--- config.mk ---
export PLATFORM = asap7
export DESIGN_NAME = uart_loopback_fifo
export DESIGN_NICKNAME = d
export VERILOG_FILES = /design/src/rtl/uart_loopback_fifo.sv
export SDC_FILE = /design/constraint.sdc
export NUM_CORES = 1
export LEC_CHECK = 0
export ABC_AREA = 1
export BUFFER_PORTS_ARGS = -buffer_cell BUFx3_ASAP7_75t_R
export CAP_MARGIN = 20
export CORE_MARGIN = 1
export CORE_UTILIZATION = 45
export CORNER = TC
export DETAILED_ROUTE_END_ITERATION = 12
export MAX_ROUTING_LAYER = M5
export PLACE_DENSITY = 0.61
export SKIP_LAST_GASP = 1
export SYNTH_ARGS = -nofsm -noshare
export SYNTH_HDL_FRONTEND = slang
export SYNTH_SLANG_ARGS = --single-unit
--- constraint.sdc ---
# times in ps, capacitances in fF
create_clock -name CLK -period 1140 [get_ports CLK]
set_clock_uncertainty 20 [all_clocks]
set_input_delay 57 -clock CLK [delete_from_list [all_inputs] [get_ports CLK]]
set_output_delay 57 -clock CLK [all_outputs]
set_load 1 [all_outputs]
--- src/rtl/uart_loopback_fifo.sv ---
// Buffered UART loopback: received words queue in a DEPTH-entry FIFO and drain to the sender
// through a mode-selected transform. Optional statistics counters: define LOOPBACK_STATS_EN.
module uart_loopback_fifo #(
  parameter int WIDTH = 8,
  parameter int DEPTH = 16
) (
  input  logic                   CLK,
  input  logic                   reset,
  input  logic [WIDTH-1:0]       rx_data,
  input  logic                   rx_valid,
  input  logic                   tx_idle,
  input  logic [1:0]             mode,
  input  logic                   clr_ovf,
  output logic [WIDTH-1:0]       tx_data,
  output logic                   tx_start,
  output logic [$clog2(DEPTH):0] fifo_count,
  output logic                   empty,
  output logic                   full,
  output logic                   ovf,
  output logic [15:0]            rx_cnt,
  output logic [15:0]            tx_cnt,
  output logic [15:0]            drop_cnt,
  output logic [1:0]             dbg_state
);

  localparam int PW = $clog2(DEPTH);
  localparam int CW = PW + 1;
  localparam logic [WIDTH-1:0] UC_A     = WIDTH'(8'h41);
  localparam logic [WIDTH-1:0] UC_Z     = WIDTH'(8'h5A);
  localparam logic [WIDTH-1:0] LC_A     = WIDTH'(8'h61);
  localparam logic [WIDTH-1:0] LC_Z     = WIDTH'(8'h7A);
  localparam logic [WIDTH-1:0] CASE_BIT = WIDTH'(8'h20);

  typedef enum logic [1:0] {
    IDLE      = 2'd0,
    WAIT_BUSY = 2'd1,
    WAIT_IDLE = 2'd2
  } state_e;

  state_e           state_q, state_d;
  logic [WIDTH-1:0] mem_q [DEPTH];
  logic [PW-1:0]    wr_ptr_q, rd_ptr_q;
  logic [CW-1:0]    count_q, count_d;
  logic [WIDTH-1:0] tx_data_q, tx_data_d;
  logic             tx_start_q;
  logic             ovf_q, ovf_d;
  logic             empty_w, full_w;
  logic             send, discard, pop, push, drop;

  function automatic logic [WIDTH-1:0] xform(input logic [1:0] m, input logic [WIDTH-1:0] w);
    logic [WIDTH-1:0] r;
    r = w;
    if (m == 2'b01) begin
      r = ~w;
    end else if (m == 2'b10 && WIDTH == 8 &&
                 ((w >= UC_A && w <= UC_Z) || (w >= LC_A && w <= LC_Z))) begin
      r = w ^ CASE_BIT;
    end
    return r;
  endfunction

  assign empty_w = (count_q == '0);
  assign full_w  = (count_q == CW'(DEPTH));

  // Only IDLE pops; discard mode drains one word per cycle without involving the sender.
  always_comb begin
    state_d = state_q;
    send    = 1'b0;
    discard = 1'b0;
    case (state_q)
      IDLE: begin
        if (!empty_w) begin
          if (mode == 2'b11) begin
            discard = 1'b1;
          end else if (tx_idle) begin
            send    = 1'b1;
            state_d = WAIT_BUSY;
          end
        end
      end
      WAIT_BUSY: if (!tx_idle) state_d = WAIT_IDLE;
      WAIT_IDLE: if (tx_idle)  state_d = IDLE;
      default:   state_d = IDLE;
    endcase
  end

  // A full FIFO still accepts a word when a pop frees a slot in the same cycle.
  always_comb begin
    pop       = send | discard;
    push      = rx_valid & (~full_w | pop);
    drop      = rx_valid & ~push;
    ovf_d     = drop | (ovf_q & ~clr_ovf);
    tx_data_d = send ? xform(mode, mem_q[rd_ptr_q]) : tx_data_q;
    count_d   = count_q;
    case ({push, pop})
      2'b10:   count_d = count_q + 1'b1;
      2'b01:   count_d = count_q - 1'b1;
      default: count_d = count_q;
    endcase
  end

  always_ff @(posedge CLK or posedge reset) begin
    if (reset) begin
      state_q    <= IDLE;
      wr_ptr_q   <= '0;
      rd_ptr_q   <= '0;
      count_q    <= '0;
      tx_data_q  <= '0;
      tx_start_q <= 1'b0;
      ovf_q      <= 1'b0;
    end else begin
      state_q    <= state_d;
      count_q    <= count_d;
      tx_data_q  <= tx_data_d;
      tx_start_q <= send;
      ovf_q      <= ovf_d;
      if (push) wr_ptr_q <= wr_ptr_q + 1'b1;
      if (pop)  rd_ptr_q <= rd_ptr_q + 1'b1;
    end
  end

  always_ff @(posedge CLK) begin
    if (push) mem_q[wr_ptr_q] <= rx_data;
  end

`ifdef LOOPBACK_STATS_EN
  logic [15:0] rx_cnt_q, tx_cnt_q, drop_cnt_q;

  // Overflow drops and discards are mutually exclusive (a discard is a pop).
  always_ff @(posedge CLK or posedge reset) begin
    if (reset) begin
      rx_cnt_q   <= '0;
      tx_cnt_q   <= '0;
      drop_cnt_q <= '0;
    end else begin
      if (push)            rx_cnt_q   <= rx_cnt_q + 1'b1;
      if (send)            tx_cnt_q   <= tx_cnt_q + 1'b1;
      if (drop | discard)  drop_cnt_q <= drop_cnt_q + 1'b1;
    end
  end

  assign rx_cnt   = rx_cnt_q;
  assign tx_cnt   = tx_cnt_q;
  assign drop_cnt = drop_cnt_q;
`else
  assign rx_cnt   = '0;
  assign tx_cnt   = '0;
  assign drop_cnt = '0;
`endif

  assign tx_data    = tx_data_q;
  assign tx_start   = tx_start_q;
  assign fifo_count = count_q;
  assign empty      = empty_w;
  assign full       = full_w;
  assign ovf        = ovf_q;
  assign dbg_state  = state_q;

endmodule
# Word-level counts from Yosys, hierarchy flattened
# Memory sizes are Yosys's and may differ from the RTL's.
# Index checks and enable logic that the tools add are counted.
# totals
n_memories,1
output_inout_bits,67
mem_bits_rw,128
input_bits,15
regBits,25
# memory_table
name,depth,width,read_ports,rd_clocked_by_memory_dff,wr,line_no,text
mem_q,16,8,1,0,1,41,logic [WIDTH-1:0] mem_q [DEPTH];
# op_classes
magnitude_cmp,4
eq_ne,13
n_bitwise,11
n_addsub,4
n_mux,18
reduce_logical,8
# ops
op,n
8-bit by 7-bit >= comparator with 1-bit output (second input constant),2
8-bit by 7-bit less-or-equal comparator with 1-bit output (second input constant),2
2-bit two-way mux,5
2-bit != test (second input constant),5
5-bit case mux with 2 select lines,1
1-bit two-way mux,9
4-bit by 1-bit adder with 4-bit output (second input constant),2
2-bit == test (second input constant),4
8-bit two-way mux,1
8-bit NOT,1
2-bit by 1-bit == test with 1-bit output (second input constant),3
6-bit two-way mux,1
2-bit case mux with 3 select lines,1
5-bit by 1-bit adder with 5-bit output (second input constant),1
5-bit == test (second input constant),1
5-bit logical NOT,1
5-bit AND reduction,1
5-bit by 1-bit subtractor with 5-bit output (second input constant),1
1-bit NOT,4
1-bit bitwise AND,3
1-bit logical AND,3
1-bit bitwise OR,3
2-bit logical NOT,1
2-bit nonzero test,1
1-bit logical OR,1

# Depth between registers and ports, before layout
# Gate-level depths: netlist of the first run.
# depth
word_depth,10
depth_mapped,15
depth_no_buf,12

# Worst setup path after synthesis of the first run
# Ideal clock, no wire load.
# synth_path
path_kind,reg-to-reg
from,reg count_q[3] (netlist: fifo_count[3])
to,reg count_q[3] (netlist: fifo_count[3])
arrival_time_ps,346.6
slack_ps,754.4
required_ps,1101.1
stages_incl_launch_ff,12
setup_time_ps,18.9
period_less_slack_ps,385.6
path_cell_list,DFFASRHQNx1 > INVx3 > OR4x2 > NOR2x2 > NOR2x1 > AND2x4 > FAx1 > INVx1 > FAx1 > INVx1 > AO21x1 > XOR2x2
# synth_between
elab_chain_cells,8
elab_cells_between_ends,16
# synth_lines
element,line_no,text
start: declaration,43,"logic [CW-1:0] count_q, count_d;"
start signal: assignment,113,count_q <= count_d;
5-bit logical NOT (*),62,assign empty_w = (count_q == '0);
net empty,17,"output logic empty,"
1-bit two-way mux,72,if (!empty_w) begin
1-bit two-way mux,70,case (state_q)
1-bit bitwise OR (*),89,pop = send | discard;
1-bit bitwise OR,90,push = rx_valid & (~full_w | pop);
1-bit bitwise AND,90,
2-bit by 1-bit == test with 1-bit output / 2-bit == test (equally long branches),95,"case ({push, pop})"
5-bit case mux with 2 select lines / 2-bit nonzero test (equally long branches),--,
# The timed path passes the listed nets; every way through them passes the cells marked *.
# A chain may end at the register's enable or synchronous reset.

# Worst setup path after layout of the first run
# layout_path
from,reg rd_ptr_q[0]
to,reg tx_data_q[5] (netlist: tx_data[5])
# layout_between
elab_chain_cells,7
elab_cells_between_ends,13
# layout_lines
element,line_no,text
start: declaration,42,"logic [PW-1:0] wr_ptr_q, rd_ptr_q;"
start signal: assignment,118,if (pop) rd_ptr_q <= rd_ptr_q + 1'b1;
memory read 16 x 8 bit (*),--,
8-bit by 7-bit >= comparator with 1-bit output / 8-bit by 7-bit less-or-equal comparator with 1-bit output (equally long branches),56,((w >= UC_A && w <= UC_Z) || (w >= LC_A && w <= LC_Z))) begin
1-bit logical AND,56,
1-bit logical OR,56,
1-bit logical AND,55,end else if (m == 2'b10 && WIDTH == 8 &&
6-bit two-way mux,55,
8-bit two-way mux (*),53,if (m == 2'b01) begin
end signal: assignment,114,tx_data_q <= tx_data_d;
end: declaration,44,"logic [WIDTH-1:0] tx_data_q, tx_data_d;"
# Every way passes the cells marked *; elsewhere a longest branch is shown, timed or not.

==> flow_metrics.env, run 1 <==
export IMPL_hold_path_class="in2reg"
export IMPL_synth_ff_type="DFFHQNx1"
export IMPL_ant_nets=0
export IMPL_coreArea_sq_um=258
export IMPL_fillers=1385
export IMPL_crit_path_start_kind="flop"
export IMPL_synth_area_leaders="DFFHQNx1 31%, NAND2x1 9.0%, OA21x2 8.2%"
export IMPL_critical_path_peak_fanout=38
export IMPL_p_leak_nw=97.1
export IMPL_grt_pass1_vias=6720
export IMPL_instances_no_fill=1103
export IMPL_grt_first_pass_wirelength_um=3620
export IMPL_vias_per_cell=6.74
export IMPL_drc_errors=0
export IMPL_dp_cells=1055
export IMPL_num_vias=7438
export IMPL_initial_core_util=0.460
export IMPL_wl_per_cell_um=2.11
export IMPL_dr_pass1_iters=4
export IMPL_required_ps=1184
export IMPL_ys_top_cells_by_count="128 x DFFHQNx1, 122 x NAND2x1, 95 x OA21x2"
export IMPL_drtIter0Drc=145
export IMPL_min_path_cells=5
export IMPL_fin_crit_ps=551
export IMPL_slowest_delay_ps=126
export IMPL_layout_drive_gt1_share=0.250
export IMPL_antenna_cells=0
export IMPL_dieArea_sq_um=332
export IMPL_gr_usage_all_layers=0.114
export IMPL_hold_viol=0
export IMPL_max_freq_mhz=1810
export IMPL_reg2reg_depth=12
export IMPL_cp_cell_sequence="INVx3 > NOR2x2 > INVx1 > OAI21x1 > NOR2x1 > NOR2x1 > NOR2x1 > NAND3x1 > OAI21x1 > OAI21x1 > XOR2x2 > OAI21x1"
export IMPL_final_nets=990
export IMPL_synth_most_common_cell="DFFHQNx1"
export IMPL_drv_slew=0
export IMPL_cts_buffer_depth=2
export IMPL_crit_path_frequent_cell="OAI21x1"
export IMPL_p_per_area_nw_per_um2=7750
export IMPL_die_h_um=18.2
export IMPL_setup_viol=0
export IMPL_cts_clk_slew_worst_paths_ps=17
export IMPL_critPathKind="reg2reg"
export IMPL_power_mw=0.985
export IMPL_worst_slew_pin_slew_ps=229
export IMPL_synth_cell_type_count=39
export IMPL_finalWorstSetupSlack_ps=589
export IMPL_pre_cts_slack_ps=606
export IMPL_max_slew_margin=0.285
export IMPL_synth_largest_area_cell="DFFHQNx1"
export IMPL_die_w_um=18.2
export IMPL_dp_hpwl_um=1570
export IMPL_critical_path_arrival_ps=596
export IMPL_fin_crit_sh=0.483
export IMPL_synthesis_area_sq_um=119
export IMPL_syn_to_final_growth_pct=7.12
export IMPL_synthCells=933
export IMPL_clk_latency_ps=87
export IMPL_status="finished clean"
export IMPL_yosys_warnings=1
export IMPL_cp_slowest_cell="DFFASRHQNx1"
export IMPL_numCtsBuffers=17
export IMPL_grt_start_max_net_pins=58
export IMPL_core_rowCount=59
export IMPL_clock_sinks=153
export IMPL_rsz0062_at_grt="no"
export IMPL_crit_path_end_kind="flop"
export IMPL_ys_seq_elements=153
export IMPL_io_buffers=33
export IMPL_num_io_pins=82
export IMPL_ir_worst_vdd_mv=2.78
export IMPL_cts_resized=0
export IMPL_cts_tree="done"
export IMPL_finalSetupTns_ps=0
export IMPL_overflow=0
export IMPL_async_reset_ff_frac=0.163
export IMPL_wirelength_um=2330
export IMPL_gp_congestion=0.628
export IMPL_syn_avg_cell_area_sq_um=0.127
export IMPL_htreeDepth=4
export IMPL_cap_violations=0
export IMPL_ys_seq_area_frac=0.395
export IMPL_synth_top_area_share=0.315
export IMPL_root_buffer="BUFx4"
==> placed cells by master (no fill, tap or decap), types with 3 or more instances in the layout <==
cell,count
DFFHQNx1,128
NAND2x1,122
OA21x2,95
INVx1,86
NOR2x1,76
AO21x1,63
OAI21x1,51
AND3x1,49
TIELOx1,48
AOI21x1,44
BUFx3,37
DFFASRHQNx1,25
TIEHIx1,25
BUFx2,17
BUFx10,16
XOR2x2,14
NAND2x2,13
AND2x2,12
AO21x2,7
INVx2,5
INVx3,4
OR3x1,4
BUFx24,4
NOR2x2,3
AOI211x1,3
OR2x2,3
INVx5,3
INVx6,3
==> per-layer routing <==
metal  vias to the layer above  GRT usage  wire [um]
M7                           -          -          0
M6                           0          -          0
M5                           0     0.0200         63
M4                          61     0.0209        165
M3                         306      0.170       1090
M2                        4105      0.220       1020
M1                        2966          -          -
==> cell families (layout without fill, tap and decap cells) <==
kind of cell,after synthesis,in the layout,share of synthesized area
xor gates and xnor gates,14,14,0.0189
DFF,153,153,0.395
buffers and inverters,197,178,0.109
adders and majority gates,2,2,0.00344
and+or+nand+nor,294,294,0.231
AOI/OAI and AO/OA,271,271,0.242
other,2,73,0.000738
==> metrics by stage <==
stage	util	hold slack (ps)	instance area (sq um)
after global placement	0.464	38.1	120
after floorplan	-	32.7	122
after global routing	0.492	2.45	127
after CTS	0.492	4.55	127
final	0.492	7.63	127
after detailed placement	0.464	38.2	120
==> cell type report <==
class,instances,area [sq um],share of cell area
repair buffers,54,4.48,0.0352
clock inverters,8,0.802,0.00631
tie cells,73,3.19,0.0251
multi-input cells,581,58.8,0.463
clock buffers,23,5.35,0.0421
well taps,118,3.44,0.0271
inverters,93,4.20,0.0331
flip-flops and latches,153,46.8,0.368
==> critical path, delay by kind of cell (launching register included) <==
kind | cells | cell delay [ps]
buffers and inverters | 2 | 127
AO/OA/AOI/OAI | 4 | 59
XOR/XNOR | 1 | 29
AND/OR/NAND/NOR | 5 | 134
flip-flops | 1 | 126
==> timing repair <==
action	CTS	global route
hold buffers	17	0
hold endpoints to repair	92	0
setup buffers	0	0
endpoints found under the setup margin	0	0
==> power by group <==
group	internal, mW	leakage, nW	total [mW]	switching (mW)
clock network	0.104	9.17	0.171	0.0677
logic	0.208	54.5	0.468	0.259
registers	0.293	33.4	0.346	0.0528
total	0.605	97.1	0.985	0.380
==> path summary, 6_finish.rpt <==
check / start / endpoint / slack (ps)
max: rd_ptr_q[0]$_DFFE_PP0P_ / tx_data[5]$_DFFE_PP0P_ / 589
min: clr_ovf / ovf$_DFF_PP0_ / 8
max reg2reg: rd_ptr_q[0]$_DFFE_PP0P_ / tx_data[5]$_DFFE_PP0P_ / 589
min reg2reg: mem_q[7][4]$_DFFE_PP_ / mem_q[7][4]$_DFFE_PP_ / 46
max in group asynchronous: reset / rd_ptr_q[0]$_DFFE_PP0P_ / 1040
min in group asynchronous: reset / wr_ptr_q[0]$_DFFE_PP0P_ / 13
==> registers in the layout, summed over array words and instances, names as in the netlist <==
signal / flops
dbg_state: 2
wr_ptr_q: 4
tx_data: 8
fifo_count: 5
tx_start: 1
ovf: 1
rd_ptr_q: 4
mem_q: 128
No activity file was read; power rests on OpenSTA's default activity.
==> run 2, diff against run 1 <==
PLACE_DENSITY = 0.63   (was 0.61)
clock period = 475 ps   (was 1140 ps; I/O delays follow)
==> flow_metrics.env, run 2 (synthesis gave the netlist of run 1 again) <==
export IMPL_num_vias=7724
export IMPL_cts_clk_slew_worst_paths_ps=17
export IMPL_dr_pass1_iters=4
export IMPL_root_buffer="BUFx4"
export IMPL_final_nets=1029
export IMPL_cap_violations=0
export IMPL_clk_latency_ps=87
export IMPL_grt_start_max_net_pins=30
export IMPL_numCtsBuffers=17
export IMPL_hold_path_class="in2reg"
export IMPL_fin_crit_ps=410
export IMPL_max_freq_mhz=2440
export IMPL_io_buffers=33
export IMPL_top_register="mem_q"
export IMPL_cts_tree="done"
export IMPL_hold_start="rx_data[7]"
export IMPL_max_slew_margin=0.297
export IMPL_grt_busiest_layer="M2"
export IMPL_crit_start="fifo_count[3]$_DFFE_PP0P_"
export IMPL_ant_nets=0
export IMPL_swShare=0.387
export IMPL_grt_pass1_vias=6889
export IMPL_p_comb_frac=0.488
export IMPL_status="finished clean"
export IMPL_power_frac_seq=0.348
export IMPL_reg2reg_from="fifo_count[3]$_DFFE_PP0P_"
export IMPL_route_m3_wl_um=1090
export IMPL_final_util=0.503
export IMPL_final_common_cell="DFFHQNx1"
export IMPL_p_int_mw=1.45
export IMPL_largest_register_ffs=128
export IMPL_drc_errors=0
export IMPL_r2r_slack_ps=65
export IMPL_use_m4=0.0191
export IMPL_layout_drive_gt1_share=0.279
export IMPL_min_to="mem_q[7][7]$_DFFE_PP_"
export IMPL_multiInputGateArea_sq_um=58.8
export IMPL_fin_crit_sh=0.863
export IMPL_final_cell_mix="128 x DFFHQNx1, 122 x NAND2x1, 95 x OA21x2"
export IMPL_htreeDepth=4
export IMPL_required_ps=525
export IMPL_setup_viol=0
export IMPL_antenna_cells=0
export IMPL_initial_core_util=0.460
export IMPL_wirelength_um=2400
export IMPL_postLayoutCellArea_sq_um=130
export IMPL_gr_usage_all_layers=0.117
export IMPL_wl_per_cell_um=2.10
export IMPL_ir_worst_vdd_mv=5.39
export IMPL_use_m2=0.230
export IMPL_critical_path_arrival_ps=460
export IMPL_dieArea_sq_um=332
export IMPL_num_io_pins=82
export IMPL_coreArea_sq_um=258
export IMPL_reg2reg_depth=11
export IMPL_p_switching_mw=0.914
export IMPL_clock_sinks=153
export IMPL_m2_length_um=1060
export IMPL_drtIter0Drc=129
export IMPL_grt_first_pass_wirelength_um=3710
export IMPL_syn_to_final_growth_pct=9.48
export IMPL_crit_path_end_kind="flop"
export IMPL_placedInstanceArea_sq_um=121
export IMPL_p_leak_nw=100
export IMPL_gp_congestion=0.633
export IMPL_worst_hold_slack_ps=1.56
export IMPL_dp_hpwl_um=1620
export IMPL_core_rowCount=59
export IMPL_drv_slew=0
export IMPL_die_h_um=18.2
export IMPL_p_per_area_nw_per_um2=18200
export IMPL_seq_area_sq_um=46.8
export IMPL_worstReg2RegEnd="fifo_count[3]$_DFFE_PP0P_"
export IMPL_critPathKind="reg2reg"
export IMPL_overflow=0
export IMPL_rsz0062_at_grt="no"
export IMPL_finalSetupTns_ps=0
export IMPL_route_m4_wl_um=175
export IMPL_vias_per_cell=6.76
export IMPL_min_path_cells=4
export IMPL_critical_path_peak_fanout=5
export IMPL_crit_path_start_kind="flop"
export IMPL_die_w_um=18.2
export IMPL_worst_slew_pin_slew_ps=225
export IMPL_fillers=1341
export IMPL_power_mw=2.36
export IMPL_grt_use_m3=0.168
export IMPL_hold_viol=0
export IMPL_clock_power_share=0.164
export IMPL_cts_buffer_depth=2
run 2: changes by cell type in the layout (fill, tap and decap cells not counted), moves of 3 or more:
cell and change:
BUFx10 +5, BUFx2 +25, BUFx24 -3, BUFx3 +13
run 2: metal layers:
metal	share of wire	vias up
M1	-	3045
M2	0.44	4254
M3	0.46	360
M4	0.073	65
M5	0.025	0
M6	0	0
M7	0	-
run 2: critical path, stage by stage (launching register included):
cell and delay (ps):
DFFASRHQNx1 72, INVx3 13, OR4x2 55, NOR2x2 20, NOR2x1 26, AND2x4 34
FAx1 27, INVx1 22, FAx1 26, INVx1 19, AO21x1 25, XOR2x2 33
run 2: worst max-delay path by stage:
stage                                      endpoint  slack, ps  depth (start not counted)
after floorplan           fifo_count[3]$_DFFE_PP0P_         89                         11
after global placement       tx_data[5]$_DFFE_PP0P_         68                         12
after detailed placement  fifo_count[3]$_DFFE_PP0P_         68                         11
after CTS                 fifo_count[3]$_DFFE_PP0P_         66                         11
after global routing         tx_data[5]$_DFFE_PP0P_         50                         12
final                     fifo_count[3]$_DFFE_PP0P_         65                         11
run 2: repair_timing:
item	in CTS	in global routing
gates resized for setup	0	0
setup buffers	0	0
hold buffers	40	1
endpoints found under the hold margin	172	1
run 2: through the flow:
stage | setup WS (ps) | instances
2_1_floorplan | 89.4 | 1004
3_3_place_gp | 68.3 | 1070
3_5_place_dp | 67.6 | 1070
4_1_cts | 66.0 | 1142
5_1_grt | 50.1 | 1143
6_report | 64.9 | 1143
run 2: layout make-up:
class                      instances  area share
clock buffer                      26      0.0404
clock inverter                     6     0.00404
inverter                          93      0.0323
multi-input combinational        581       0.453
sequential                       153       0.360
tap                              118      0.0265
tie                               73      0.0246
timing repair buffer              93      0.0590
run 2: power by group through the flow:
| stage | Sequential [mW] | Combinational, mW | Clock, mW |
|---|---|---|---|
| after detailed placement | 0.835 | 1.14 | 0 |
| final | 0.822 | 1.15 | 0.387 |
| after global placement | 0.837 | 1.14 | 0 |
| after global routing | 0.832 | 1.21 | 0.401 |
| after CTS | 0.823 | 1.15 | 0.389 |
| after floorplan | 0.820 | 1.03 | 0 |
==> run 3, diff against run 2 <==
CORE_ASPECT_RATIO = 0.7   (was default)
==> flow_metrics.env, run 3 (synthesis gave the netlist of run 1 again) <==
export IMPL_status="finished clean"
export IMPL_drv_slew=0
export IMPL_coreArea_sq_um=261
export IMPL_overflow=0
export IMPL_cp_slowest_cell="DFFASRHQNx1"
export IMPL_largest_register_ffs=128
export IMPL_ir_worst_vdd_mv=6.00
export IMPL_root_buffer="BUFx4"
export IMPL_p_leak_nw=99.9
export IMPL_drtIter0Drc=123
export IMPL_route_m4_wl_um=218
export IMPL_p_int_mw=1.44
export IMPL_drc_errors=0
export IMPL_core_rowCount=50
export IMPL_slowest_delay_ps=73
export IMPL_layout_drive_gt1_share=0.275
export IMPL_crit_path_start_kind="flop"
export IMPL_grt_start_max_net_pins=71
export IMPL_reg2reg_from="fifo_count[3]$_DFFE_PP0P_"
export IMPL_fin_crit_sh=0.865
export IMPL_fin_crit_ps=411
export IMPL_top_register="mem_q"
export IMPL_route_m3_wl_um=1080
export IMPL_max_slew_margin=0.300
export IMPL_dp_hpwl_um=1690
export IMPL_p_per_area_nw_per_um2=18300
export IMPL_grt_pass1_vias=7046
export IMPL_hold_start="rx_data[0]"
export IMPL_cts_buffer_depth=2
export IMPL_hold_path_class="in2reg"
export IMPL_die_h_um=15.6
export IMPL_worst_slew_pin_slew_ps=224
export IMPL_m2_length_um=1130
export IMPL_antenna_cells=0
export IMPL_num_vias=7864
export IMPL_syn_to_final_growth_pct=9.00
export IMPL_power_frac_seq=0.348
export IMPL_gp_congestion=0.615
export IMPL_critPathKind="reg2reg"
export IMPL_dr_pass1_iters=3
export IMPL_die_w_um=21.4
export IMPL_cts_clk_slew_worst_paths_ps=17
export IMPL_wirelength_um=2490
export IMPL_p_switching_mw=0.933
export IMPL_worst_hold_slack_ps=1.31
export IMPL_finalSetupTns_ps=0
export IMPL_critical_path_peak_fanout=5
export IMPL_clock_power_share=0.162
export IMPL_grt_first_pass_wirelength_um=3820
export IMPL_vias_per_cell=7.02
export IMPL_postCtsSetupBuffers=0
export IMPL_io_buffers=33
export IMPL_cts_tree="done"
export IMPL_ant_nets=0
export IMPL_num_io_pins=82
export IMPL_cp_cell_sequence="INVx3 > OR4x2 > NOR2x2 > NOR2x1 > AND2x4 > FAx1 > INVx1 > FAx1 > INVx1 > AO21x1 > XOR2x2"
export IMPL_critical_path_arrival_ps=462
export IMPL_gr_usage_all_layers=0.120
export IMPL_swShare=0.393
export IMPL_rsz0062_at_grt="no"
export IMPL_htreeDepth=4
export IMPL_max_freq_mhz=2430
export IMPL_postLayoutCellArea_sq_um=129
export IMPL_crit_path_end_kind="flop"
export IMPL_clk_latency_ps=87
export IMPL_initial_core_util=0.454
export IMPL_cap_violations=0
export IMPL_clock_sinks=153
export IMPL_numCtsBuffers=17
export IMPL_crit_start="fifo_count[3]$_DFFE_PP0P_"
export IMPL_p_comb_frac=0.490
export IMPL_required_ps=526
export IMPL_final_nets=1024
export IMPL_final_cell_mix="128 x DFFHQNx1, 122 x NAND2x1, 95 x OA21x2"
export IMPL_final_common_cell="DFFHQNx1"
export IMPL_hold_viol=0
export IMPL_wl_per_cell_um=2.23
export IMPL_dieArea_sq_um=334
export IMPL_placedInstanceArea_sq_um=120
export IMPL_setup_viol=0
## run 3: layer usage
layer / vias up / track usage / share of wire
M6: 0 / - / 0
M7: - / - / 0
M2: 4366 / 0.243 / 0.45
M5: 0 / 0.0193 / 0.024
M3: 386 / 0.162 / 0.43
M4: 77 / 0.0277 / 0.087
M1: 3035 / - / -
## run 3: power by group through the flow
stage	Combinational, mW	Sequential [mW]	Clock (mW)
3_5_place_dp	1.15	0.837	0
4_1_cts	1.16	0.825	0.387
6_report	1.16	0.824	0.385
5_1_grt	1.22	0.835	0.399
2_1_floorplan	1.03	0.820	0
3_3_place_gp	1.14	0.840	0
## run 3: worst max-delay path, delay by kind of cell, from the launching register on
family	cells	cell delay [ps]
buf+inv	3	53
flops	1	73
xor+xnor	1	33
fa+ha+maj	2	52
compound gates	1	25
simple gates	4	136
## run 3: path summary, 6_finish.rpt
| kind | end | slack [ps] | cells past startpoint |
|---|---|---|---|
| max | fifo_count[3]$_DFFE_PP0P_ | 64 | 11 |
| min | mem_q[6][0]$_DFFE_PP_ | 1 | 4 |
| max reg2reg | fifo_count[3]$_DFFE_PP0P_ | 64 | 11 |
| min reg2reg | mem_q[4][3]$_DFFE_PP_ | 45 | 2 |
| max in group asynchronous | tx_data[6]$_DFFE_PP0P_ | 383 | 4 |
| min in group asynchronous | fifo_count[4]$_DFFE_PP0P_ | 6 | 4 |
## run 3: area by class of cell
type / instances / area, sq um
fillers: 1351 / 132
clock buffers: 23 / 4.84
multi-input cells: 581 / 58.8
flip-flops and latches: 153 / 46.8
inverters: 93 / 4.20
well taps: 100 / 2.92
repair buffers: 88 / 7.46
tie cells: 73 / 3.19
clock inverters: 9 / 1.08
## run 3: through the flow
stage	instances	util	setup WS [ps]	total power, mW
finish	1120	0.495	64.3	2.37
global route	1120	0.495	45.3	2.45
CTS	1120	0.495	65.4	2.37
detailed placement	1048	0.461	67.3	1.99
global placement	1048	0.461	72.8	1.98
floorplan	1004	-	89.4	1.85
## run 3: repair_timing
item	4_1_cts	5_1_grt
hold buffers	40	0
endpoints found under the setup margin	0	0
hold endpoints to repair	172	0
gates resized for setup	0	0
